## config.mk

```make
export PLATFORM = ihp-sg13g2
export DESIGN_NAME = paper_seq_ctrl
export DESIGN_NICKNAME = d
export VERILOG_FILES = /design/src/rtl/paper_pkg.sv /design/src/rtl/paper_seq_ctrl.sv
export SDC_FILE = /design/constraint.sdc
export NUM_CORES = 1
export LEC_CHECK = 0
export BUFFER_PORTS_ARGS = -buffer_cell sg13g2_buf_2
export CAP_MARGIN = 20
export CELL_PAD_IN_SITES_DETAIL_PLACEMENT = 1
export CELL_PAD_IN_SITES_GLOBAL_PLACEMENT = 2
export CORE_ASPECT_RATIO = 0.9
export CORE_MARGIN = 22
export CORE_UTILIZATION = 35
export CTS_CLUSTER_DIAMETER = 50
export CTS_CLUSTER_SIZE = 6
export DETAILED_ROUTE_END_ITERATION = 8
export PLACE_DENSITY = 0.78
export SLEW_MARGIN = 20
export SYNTH_ARGS = -nofsm -noshare
export SYNTH_HDL_FRONTEND = slang
export SYNTH_SLANG_ARGS = --single-unit
```

## constraint.sdc

```tcl
create_clock -name clk -period 1.3 [get_ports clk]
set_input_delay 0.26 -clock clk [delete_from_list [all_inputs] [get_ports clk]]
set_output_delay 0.26 -clock clk [all_outputs]
set_load 0.1 [all_outputs]
```

## src/rtl/paper_pkg.sv

```systemverilog
// Shared definitions for the paper processor: opcodes, sequencer states and
// the saturating counter helper used for the retired-instruction count.
package paper_pkg;

    localparam int ROM_AW = 2;

    localparam logic [1:0] OP_INC = 2'b00;
    localparam logic [1:0] OP_JNO = 2'b01;
    localparam logic [1:0] OP_HLT = 2'b10;
    localparam logic [1:0] OP_ILL = 2'b11;

    typedef enum logic [2:0] {
        IDLE  = 3'd0,
        FETCH = 3'd1,
        EXEC  = 3'd2,
        OPER  = 3'd3,
        HALT  = 3'd4
    } state_t;

    function automatic logic [7:0] sat_inc8(input logic [7:0] v);
        return (v == 8'hFF) ? v : v + 8'd1;
    endfunction

endpackage

```

## src/rtl/paper_seq_ctrl.sv

```systemverilog
// Sequencer for the paper processor: fetches 2-bit words from the external
// ROM, executes INC/JNO/HLT and owns pc, acc, ovf, illegal and retired.
module paper_seq_ctrl
    import paper_pkg::*;
#(
    parameter int ACC_WIDTH = 4
) (
    input  logic                 clk,
    input  logic                 rst,
    input  logic                 start,
    output logic [ROM_AW-1:0]    instr_addr,
    input  logic [1:0]           instr_data,
    output logic [ACC_WIDTH-1:0] acc,
    output logic                 ovf,
    output logic [ROM_AW-1:0]    pc,
    output logic                 busy,
    output logic                 halted,
    output logic                 illegal,
    output logic [7:0]           retired
);

    state_t             state, state_nxt;
    logic [1:0]         ir;
    logic [ACC_WIDTH:0] acc_sum;

    assign acc_sum = {1'b0, acc} + {{ACC_WIDTH{1'b0}}, 1'b1};
    assign busy    = (state == FETCH) || (state == EXEC) || (state == OPER);
    assign halted  = (state == HALT);

    always_comb begin
        state_nxt  = state;
        instr_addr = pc;
        case (state)
            IDLE, HALT: if (start) state_nxt = FETCH;
            FETCH:      state_nxt = EXEC;
            EXEC: begin
                case (ir)
                    OP_INC:  state_nxt = FETCH;
                    OP_JNO:  state_nxt = OPER;
                    default: state_nxt = HALT;
                endcase
            end
            OPER: begin
                // JNO operand lives in the word after the opcode, wrapping at the top.
                instr_addr = pc + 2'd1;
                state_nxt  = FETCH;
            end
            default:    state_nxt = IDLE;
        endcase
    end

    always_ff @(posedge clk or posedge rst) begin
        if (rst) begin
            state   <= IDLE;
            pc      <= '0;
            acc     <= '0;
            ovf     <= 1'b0;
            illegal <= 1'b0;
            retired <= '0;
            ir      <= '0;
        end else begin
            state <= state_nxt;
            case (state)
                IDLE, HALT: begin
                    if (start) begin
                        pc      <= '0;
                        acc     <= '0;
                        ovf     <= 1'b0;
                        illegal <= 1'b0;
                        retired <= '0;
                    end
                end
                FETCH: ir <= instr_data;
                EXEC: begin
                    case (ir)
                        OP_INC: begin
                            {ovf, acc} <= acc_sum;
                            pc         <= pc + 2'd1;
                            retired    <= sat_inc8(retired);
                        end
                        OP_HLT: retired <= sat_inc8(retired);
                        OP_ILL: begin
                            illegal <= 1'b1;
                            retired <= sat_inc8(retired);
                        end
                        default: ;
                    endcase
                end
                OPER: begin
                    pc      <= ovf ? pc + 2'd2 : instr_data;
                    retired <= sat_inc8(retired);
                end
                default: ;
            endcase
        end
    end

endmodule

```

==> impl_results.md, run 1 <==
- Share of cells above drive strength 1: 0.272
- Worst Setup Start Kind: register
- Vias: ~1,000
- Hold Violations, Final: 0
- Placed instance count: between 150 and 200
- Global-route wire length before repair: approximately 7.2 mm
- Hold Crit Depth: 3
- Final Skew: around 0.0063 ns
- Hold slack: around 0.24 ns
- Commonest cells after routing, fill and taps aside: 26 x o21ai_1, 25 x buf_2, 13 x nor2_1, 13 x dfrbpq_1, 10 x a21oi_1
- GRT Residual Overflow: 0
- HPWL Detailed: 3.39 mm
- Routed WL per cell: around 26 µm
- Slew Limit Fails: 0
- Net Count, Synth: 134
- CTS max path bufs: 2
- Reg2Reg Setup Slack: 0.12 ns
- Max VDD drop: approximately 8300 µV
- Cell accounting for the most synthesized area: dfrbpq_1
- CP Max Fanout: 5
- Port Buffers: 24
- Pwr/cell area: 1200 nW/µm²
- Leading cell type in the layout, fill and taps excluded: o21ai_1
- Crit end category: primary output
- Min Clock Period, post-route: about 1.2 ns
- Synth Instances: between 100 and 150
- Final Wtd Congestion: roughly 0.50
- # diodes: 0
- Slew HR: 0.903
- Status: finished clean
- TritonCTS clock tree: done
- # H-tree levels: 2
- Sequential area share after synthesis: 0.496
- Antenna violations before repair: 0
- Synth area leaders: dfrbpq_1 50%, o21ai_1 11%, nor2_1 4.9%
- Synthesized area per cell: between 15 and 20 µm²
- WL final: between 4 and 5 mm
- Max incr delay on CP: 0.21 ns
- Worst path required time: 1.04 ns
- # rows: 19
- Fillers: 423
- Total Power: 2.94 mW
- Area growth syn-to-layout: 17.9%
- Fmax: slightly above 0.8 GHz
- Largest net degree at the start of global routing: 9
- Final nets: about 170
- # DRC: 0
- Via density: 6.07
- Clock Sinks: 21
- WP data arrival: approximately 0.96 ns
- Final setup viols: 0
- Static leakage: roughly 200 nW
- Max-fanout violation count: 0
- RSZ-0062 raised after global routing: yes
- Die H: roughly 120 µm
- Yosys top cell area share: 0.496
- Period utilization: 0.935
- Register area: around 1000 µm²
- N_taps: 0
- Synth cell types: 26
- Crit Path Class: register to primary output
- Reg2Reg Depth: 6
- HP Class: primary input to register
- All-Layer GR Usage: 0.0445
- Syn. warnings: 1
- First DRT Iteration DRCs: 31
- ANT nets after route: 0
- Synth Cell Area: 2070 µm²
- Critical path's slowest cell: dfrbpq_2
- CTS Hold Buffers Added: 0
- Max cap viols: 0
- Area of the multi-input gates: 967 µm²
- Die W: around 130 µm
- Initial Utilization: 0.358
- Setup tns final: 0 ns
- CP cell instances: nor2b_2 -> nand3_1 -> xnor2_1 -> buf_8
- Vias in the first global route: approximately 1,100
- Die area: 14,600 µm²
- DRT Pass-1 Iters: 4
- Worst-Margin Slew: 0.243 ns
- Clk Tree Root Cell: buf_4
- Reg clk slew, reported paths: around 0.05 ns
- IO Count: 25
- Core area: 5790 µm²
- Clock buffer count from CTS: 5
- Synthesis-stage register bit count: 21
- Worst-skew pair later-pin latency: ~0.19 ns
- Non-Filler Instances: around 170
## cells in the mapped netlist (all sizes together)
library cell / count
nand3b: 4
xnor2: 2
dfrbpq: 21
nand2b: 6
a21oi: 11
and2: 4
inv: 3
mux2: 2
buf: 4
and3: 2
a22oi: 1
nand4: 2
and4: 1
o21ai: 26
nor2b: 3
nor2: 14
nand2: 10
or2: 1
a21o: 2
nand3: 9
or4: 1
## cells by family after synthesis
| kind of cell | share of synthesized area |
|---|---|
| simple gates | 0.249 |
| compound gates | 0.182 |
| xor+xnor | 0.0140 |
| buf+inv | 0.0411 |
| flops | 0.496 |
| mux | 0.0175 |
## worst paths after layout
check / from / to
setup / recovery: state[1] / instr_addr[1]
hold / removal: instr_data[1] / ir[1]
setup reg to reg: state[1] / acc[1]
hold reg to reg: state[2] / state[1]
max in group asynchronous: rst / acc[2]
min in group asynchronous: rst / illegal
## layout make-up
cell class,count,area share
sequential,21,0.427
multi-input combinational,101,0.395
timing repair buffer,36,0.135
clock buffer,5,0.0297
clock inverter,3,0.00668
inverter,3,0.00668
## report_power, final
part | total (mW) | internal, mW | switching, mW
registers | 1.25 | 1.13 | 0.118
clock network | 0.303 | 0.149 | 0.154
logic | 1.38 | 0.364 | 1.02
## critical path: cells and delay by family, from the launching register on
family        cells  cell delay, ns
flops             1            0.21
simple gates      2            0.26
buf+inv           1            0.15
xor+xnor          1            0.14
## stage by stage
stage	util	instance area [µm²]	worst slack, ns
3_3_place_gp	0.399	2310	0.194
4_1_cts	0.418	2420	0.0279
6_report	0.422	2450	0.0843
2_1_floorplan	-	2090	-0.0961
3_5_place_dp	0.399	2310	0.129
5_1_grt	0.422	2450	-0.00852
## per-layer routing
metal   routed length, µm  track usage
Metal3               1940       0.0685
Metal4                 54            0
Metal5                  0            0
Metal2               2440        0.115
## timing repair
action	4_1_cts	5_1_grt
endpoints found under the setup margin	1	10
pin swaps	0	2
setup buffers	2	0
gates resized for setup	1	6
## sequential cells by signal, summed over array words and instances, names as in the netlist
| signal | flops |
|---|---|
| state | 3 |
| ir | 2 |
| pc | 2 |
| retired | 8 |
| acc | 4 |
| illegal | 1 |
| ovf | 1 |
Power figures use the tool's default switching activity.
==> run 2, diff against run 1 <==
- CORE_UTILIZATION: 35 -> 32
- PLACE_DENSITY: 0.78 -> 0.75
- clock period: 1.3 -> 1 ns (I/O delays scaled with it)
==> run 2 against run 1 <==
  * Largest cell class unchanged
  * The run now ends with negative setup slack unresolved
  * Clock-buffer cell count is the same
  * Worst setup slack lost 0.25 ns
  * Critical path depth is the same
  * Largest power group unchanged
  * Utilization grew 5.1 points
  * Total power grew 57%
  * Clock power grew 31%
  * Final area grew 24%
  * Critical path type unchanged
  * Sequential share of layout area shrank 7.8 points
==> impl_results.md, run 2 (synthesized netlist as in run 1, its figures left out) <==
- TritonCTS clock tree: done (unchanged)
- Slew Limit Fails: 0 (unchanged)
- Total Power: 4.61 mW (was 2.94 mW)
- # H-tree levels: 2 (unchanged)
- Crit end category: primary output (unchanged)
- All-Layer GR Usage: 0.0464 (was 0.0445)
- Routed WL per cell: 24.7 µm (was 26.2 µm)
- Reg2Reg Depth: 8 (was 6)
- Port Buffers: 24 (unchanged)
- Setup tns final: -1.07 ns (was 0 ns)
- Clock Sinks: 21 (unchanged)
- Max reg flops: 8 (unchanged)
- Die W: 129 µm (was 125 µm)
- Max VDD drop: 9820 µV (was 8320 µV)
- First DRT Iteration DRCs: 42 (was 31)
- Final Skew: 0.00622 ns (was 0.00635 ns)
- Hold Crit Depth: 3 (unchanged)
- Final nets: 209 (was 173)
- CP cell instances: nor2b_2 -> nand3_1 -> xnor2_1 -> buf_16 (was nor2b_2 -> nand3_1 -> xnor2_1 -> buf_8)
- Clock buffer count from CTS: 5 (unchanged)
- Static leakage: 210 nW (was 205 nW)
- # DRC: 0 (unchanged)
- Metal2 usage: 0.126 (was 0.115)
- Worst-skew pair later-pin latency: 0.20 ns (was 0.19 ns)
- # diodes: 0 (unchanged)
- Worst-Margin Slew: 0.217 ns (was 0.243 ns)
- Final setup viols: 18 (was 0)
- Worst path required time: 0.80 ns (was 1.04 ns)
- Status: complete, but fails checks (was finished clean)
- Placed instance count: 181 (was 159)
- Die H: 120 µm (was 117 µm)
- Vias in the first global route: 1,189 (was 1,105)
- Min Clock Period, post-route: ~1.2 ns
- Hold Violations, Final: 0 (unchanged)
- Pwr/cell area: 1520 nW/µm² (was 1200 nW/µm²)
- Area growth syn-to-layout: 45.8% (was 17.9%)
- Global-route wire length before repair: 7.78 mm (was 7.22 mm)
- Post-Place Setup Slack: -0.0874 ns (was 0.129 ns)
- HP Class: primary input to register (unchanged)
- Max cap viols: 0 (unchanged)
- Non-Filler Instances: 205 (was 169)
- Most used routing layer: Metal2 (unchanged)
- Top Registers: retired (8), acc (4), state (3) (unchanged)
- CP Max Fanout: 4 (was 5)
- Die area: 15,500 µm² (was 14,600 µm²)
- Fmax: between 0.8 and 0.9 GHz
- Antenna violations before repair: 0 (unchanged)
- Core area: 6390 µm² (was 5790 µm²)
- Reg clk slew, reported paths: 0.05 ns (about the same)
- CTS Hold Buffers Added: 0 (unchanged)
- Hold slack: 0.179 ns (was 0.236 ns)
- Final Wtd Congestion: 0.500 (was 0.498)
- Critical path's slowest cell: dfrbpq_2 (unchanged)
- Final setup margin: -0.164 ns (was 0.0843 ns)
- CTS max path bufs: 2 (unchanged)
- Slew HR: 0.913 (was 0.903)
- WP data arrival: 0.96 ns (about the same)
- Commonest cells after routing, fill and taps aside: 32 x buf_1, 28 x buf_2, 26 x o21ai_1 (was 26 x o21ai_1, 25 x buf_2, 13 x nor2_1, 13 x dfrbpq_1, 10 x a21oi_1)
- Metal4 GRT Util: 0 (unchanged)
- GRT Residual Overflow: 0 (unchanged)
- WL final: 5.06 mm (was 4.43 mm)
- Period utilization: 1.16
- Crit Path Class: register to primary output (unchanged)
- Via density: 5.60 (was 6.07)
- Largest net degree at the start of global routing: 9 (unchanged)
- Leading cell type in the layout, fill and taps excluded: buf_1 (was o21ai_1)
- Biggest register: retired (unchanged)
- DRT Pass-1 Iters: 4 (unchanged)
- Initial Utilization: 0.325 (was 0.358)
- Share of cells above drive strength 1: 0.400 (was 0.272)
- Clk Tree Root Cell: buf_4 (unchanged)
- Max incr delay on CP: 0.19 ns (was 0.21 ns)
- N_taps: 0 (unchanged)
- Worst Setup Start Kind: register (unchanged)
- Max-fanout violation count: 0 (unchanged)
- RSZ-0062 raised after global routing: yes (unchanged)
- GR Layer Usage Metal3: 0.0670 (was 0.0685)
- # rows: 20 (was 19)
- IO Count: 25 (unchanged)
- Failing checks: negative setup slack
- HPWL Detailed: 3.72 mm (was 3.39 mm)
- Vias: 1,148 (was 1,026)
- ANT nets after route: 0 (unchanged)
-- run 2: changes by cell type in the layout (fill, tap and decap cells not counted), sizes merged --
| cell | before | now |
|---|---|---|
| buf | 41 | 77 |
-- run 2: final cells by class --
cell class	count	area (µm²)
clock buffer	5	72.6
clock inverter	3	16.3
fill	460	3360
inverter	3	16.3
multi-input combinational	101	1030
sequential	21	1050
timing repair buffer	72	829
-- run 2: report_power, final --
group	switching, mW	internal, mW
clock	0.203	0.193
sequential	0.122	1.48
combinational	1.55	1.06
total	1.88	2.73
-- run 2: critical path, delay by kind of cell (launching register included) --
kind                      cells  cell delay [ns]
xor gates and xnor gates      1             0.19
buffers and inverters         1             0.14
and+or+nand+nor               2             0.25
DFF                           1             0.19
-- run 2: stage by stage --
stage | area [µm²] | util
6_report | 3020 | 0.473
5_1_grt | 3020 | 0.473
4_1_cts | 2820 | 0.441
3_5_place_dp | 2620 | 0.410
3_3_place_gp | 2620 | 0.410
2_1_floorplan | 2120 | -
-- run 2: routing by layer --
metal / wire length (µm) / share of wire
Metal3: 2010 / 0.40
Metal2: 3010 / 0.59
Metal5: 0 / 0
Metal4: 40 / 0.0079
-- run 2: worst paths after layout --
path / slack (ns) / endpoint / start
setup reg to reg: -0.08 / retired[1] / state[1]
setup / recovery: -0.16 / instr_addr[1] / state[1]
max in group asynchronous: 0.47 / retired[0] / rst
hold reg to reg: 0.31 / illegal / illegal
min in group asynchronous: 0.31 / illegal / rst
hold / removal: 0.18 / ir[1] / instr_data[1]
-- run 2: repair_timing --
item	CTS	global route
gates cloned	0	0
setup buffers	9	10
setup endpoints to repair	18	23
gates resized for setup	8	28
pin swaps	3	18
==> run 3, diff against run 2 <==
- SETUP_SLACK_MARGIN: unset -> 0.02
==> run 3 against run 2 <==
  * The run still ends with negative setup slack unresolved
  * First-iteration DRC count decreased by 2.4%
  * Sequential share of layout area increased by 1.1 points
  * Worst setup slack got worse by 0.038 ns
  * Clock power about the same
  * Via count increased by 0.52%
  * Die area unchanged
  * Highest routed layer unchanged
==> impl_results.md, run 3 (synthesized netlist as in run 1, its figures left out) <==
- Status: complete, but fails checks (unchanged)
- Failing checks: negative setup slack (unchanged)
- # rows: 20 (unchanged)
- Final Skew: 0.00987 ns (was 0.00622 ns)
- Worst path required time: 0.80 ns (about the same)
- Die area: 15,500 µm² (unchanged)
- Initial Utilization: 0.325 (unchanged)
- Hold path startpoint: instr_data[1] (unchanged)
- Worst-Margin Slew: 0.218 ns (was 0.217 ns)
- GRT Residual Overflow: 0 (unchanged)
- Final setup viols: 18 (unchanged)
- DRT Pass-1 Iters: 4 (unchanged)
- Max VDD drop: 13,200 µV (was 9820 µV)
- Metal4 routed wirelength: 47 µm (was 40 µm)
- Final nets: 201 (was 209)
- Slew HR: 0.913 (about the same)
- Seq pwr share: 0.352 (was 0.347)
- Vias in the first global route: 1,229 (was 1,189)
- ANT nets after route: 0 (unchanged)
- Port Buffers: 24 (unchanged)
- Pwr/cell area: 1550 nW/µm² (was 1520 nW/µm²)
- Vias: 1,154 (was 1,148)
- Crit Path Class: register to primary output (unchanged)
- Fillers: 451 (was 460)
- Global-route wire length before repair: 7.85 mm (was 7.78 mm)
- Max reg flops: 8 (unchanged)
- Worst Setup Start Kind: register (unchanged)
- RSZ-0062 raised after global routing: yes (unchanged)
- Commonest cells after routing, fill and taps aside: 28 x buf_2, 26 x o21ai_1, 25 x buf_1 (was 32 x buf_1, 28 x buf_2, 26 x o21ai_1)
- # DRC: 0 (unchanged)
- Min Clock Period, post-route: 1.20 ns (was 1.16 ns)
- HPWL Detailed: 3.69 mm (was 3.72 mm)
- Int Power: 2.68 mW (was 2.73 mW)
- WL final: 4.90 mm (was 5.06 mm)
- Max-fanout violation count: 0 (unchanged)
- First DRT Iteration DRCs: 41 (was 42)
- TritonCTS clock tree: done (unchanged)
- Period utilization: 1.20 (was 1.16)
- Total Power: 4.54 mW (was 4.61 mW)
- Post-Place Setup Slack: -0.0623 ns (was -0.0874 ns)
- Slew Limit Fails: 0 (unchanged)
- Comb power frac: 0.561 (was 0.567)
- Critical R2R Launch: state[1] (unchanged)
- Reg2Reg Setup Slack: -0.10 ns (was -0.08 ns)
- All-Layer GR Usage: 0.0463 (was 0.0464)
- IO Count: 25 (unchanged)
- Area growth syn-to-layout: 41.1% (was 45.8%)
- CTS max path bufs: 2 (unchanged)
- Hold Violations, Final: 0 (unchanged)
- N_taps: 0 (unchanged)
- Top Registers: retired (8), acc (4), state (3) (unchanged)
- Register area: 1050 µm² (unchanged)
- Final setup margin: -0.202 ns (was -0.164 ns)
- Final Wtd Congestion: 0.501 (was 0.500)
- Biggest register: retired (unchanged)
- Clock Sinks: 21 (unchanged)
- Largest net degree at the start of global routing: 9 (unchanged)
- Reg clk slew, reported paths: 0.05 ns (about the same)
- Metal3 Wirelength: 2.07 mm (was 2.01 mm)
- # H-tree levels: 2 (unchanged)
- HP Class: primary input to register (unchanged)
- Worst-skew pair later-pin latency: 0.19 ns (was 0.20 ns)
- Clk Tree Root Cell: buf_4 (unchanged)
- Sw frac: 0.410 (was 0.408)
- WL Metal2: 2.78 mm (was 3.01 mm)
- Die H: 120 µm (unchanged)
- Core area: 6390 µm² (unchanged)
- Clock buffer count from CTS: 5 (unchanged)
- Routed WL per cell: 24.9 µm (was 24.7 µm)
- CP Max Fanout: 3 (was 4)
- Via density: 5.86 (was 5.60)
- Share of cells above drive strength 1: 0.391 (was 0.400)
- WP data arrival: 1.00 ns (was 0.96 ns)
- Area of the multi-input gates: 1020 µm² (was 1030 µm²)
- Static leakage: 220 nW (was 210 nW)
- Antenna violations before repair: 0 (unchanged)
- Crit end category: primary output (unchanged)
- Die W: 129 µm (unchanged)
- Critical Path Start: state[1] (unchanged)
- P_sw: 1.86 mW (was 1.88 mW)
- Fmax: 0.832 GHz (was 0.859 GHz)
- CTS Hold Buffers Added: 0 (unchanged)
- Max cap viols: 0 (unchanged)
- # diodes: 0 (unchanged)
- Leading cell type in the layout, fill and taps excluded: buf_2 (was buf_1)
- Clk pwr share: 0.087 (was 0.086)
## run 3: final cells by class
class / instances / area share
multi-input cells: 101 / 0.347
flip-flops and latches: 21 / 0.360
clock buffers: 5 / 0.0248
inverters: 3 / 0.00558
repair buffers: 64 / 0.257
clock inverters: 3 / 0.00558
## run 3: final timing paths
kind	cells after the start	end
max in group asynchronous	3	ovf
min in group asynchronous	2	acc[1]
min	3	ir[1]
max	4	instr_addr[1]
min reg2reg	1	retired[6]
max reg2reg	8	retired[5]
## run 3: repair_timing
action | 4_1_cts | 5_1_grt
cloned | 0 | 0
pin swaps | 13 | 8
endpoints found under the setup margin | 21 | 23
setup buffers | 11 | 3
gates resized for setup | 19 | 8
## run 3: per-stage QoR
stage                     setup TNS, ns  hold slack (ns)  instance area [µm²]  std cells   util
final                             -1.34            0.197                 2930        197  0.458
after global routing              -3.23            0.193                 2930        197  0.458
after CTS                         -1.37            0.182                 2870        195  0.449
after detailed placement         -0.429            0.290                 2610        176  0.408
after global placement          -0.0244            0.287                 2610        176  0.408
after floorplan                   -1.92            0.294                 2120        129      -
## run 3: routing by layer
layer | GRT usage | vias to the layer above | part of all wire
Metal4 | 0 | 0 | 0.0096
Metal5 | 0 | - | 0
Metal3 | 0.0677 | 10 | 0.42
Metal1 | - | 608 | -
Metal2 | 0.125 | 536 | 0.57
## run 3: power by group through the flow
stage	Clock, mW	Sequential (mW)	Combinational [mW]
6_report	0.395	1.60	2.54
5_1_grt	0.444	1.62	2.70
4_1_cts	0.403	1.60	2.45
3_5_place_dp	0	1.62	2.16
3_3_place_gp	0	1.60	2.13
2_1_floorplan	0	2.06	0.970
## run 3: critical path, stage by stage (launching register included)
cell and delay [ns]:
dfrbpq_2 0.19, nor2b_2 0.13, nand3_1 0.14, xnor2_1 0.20, buf_16 0.14
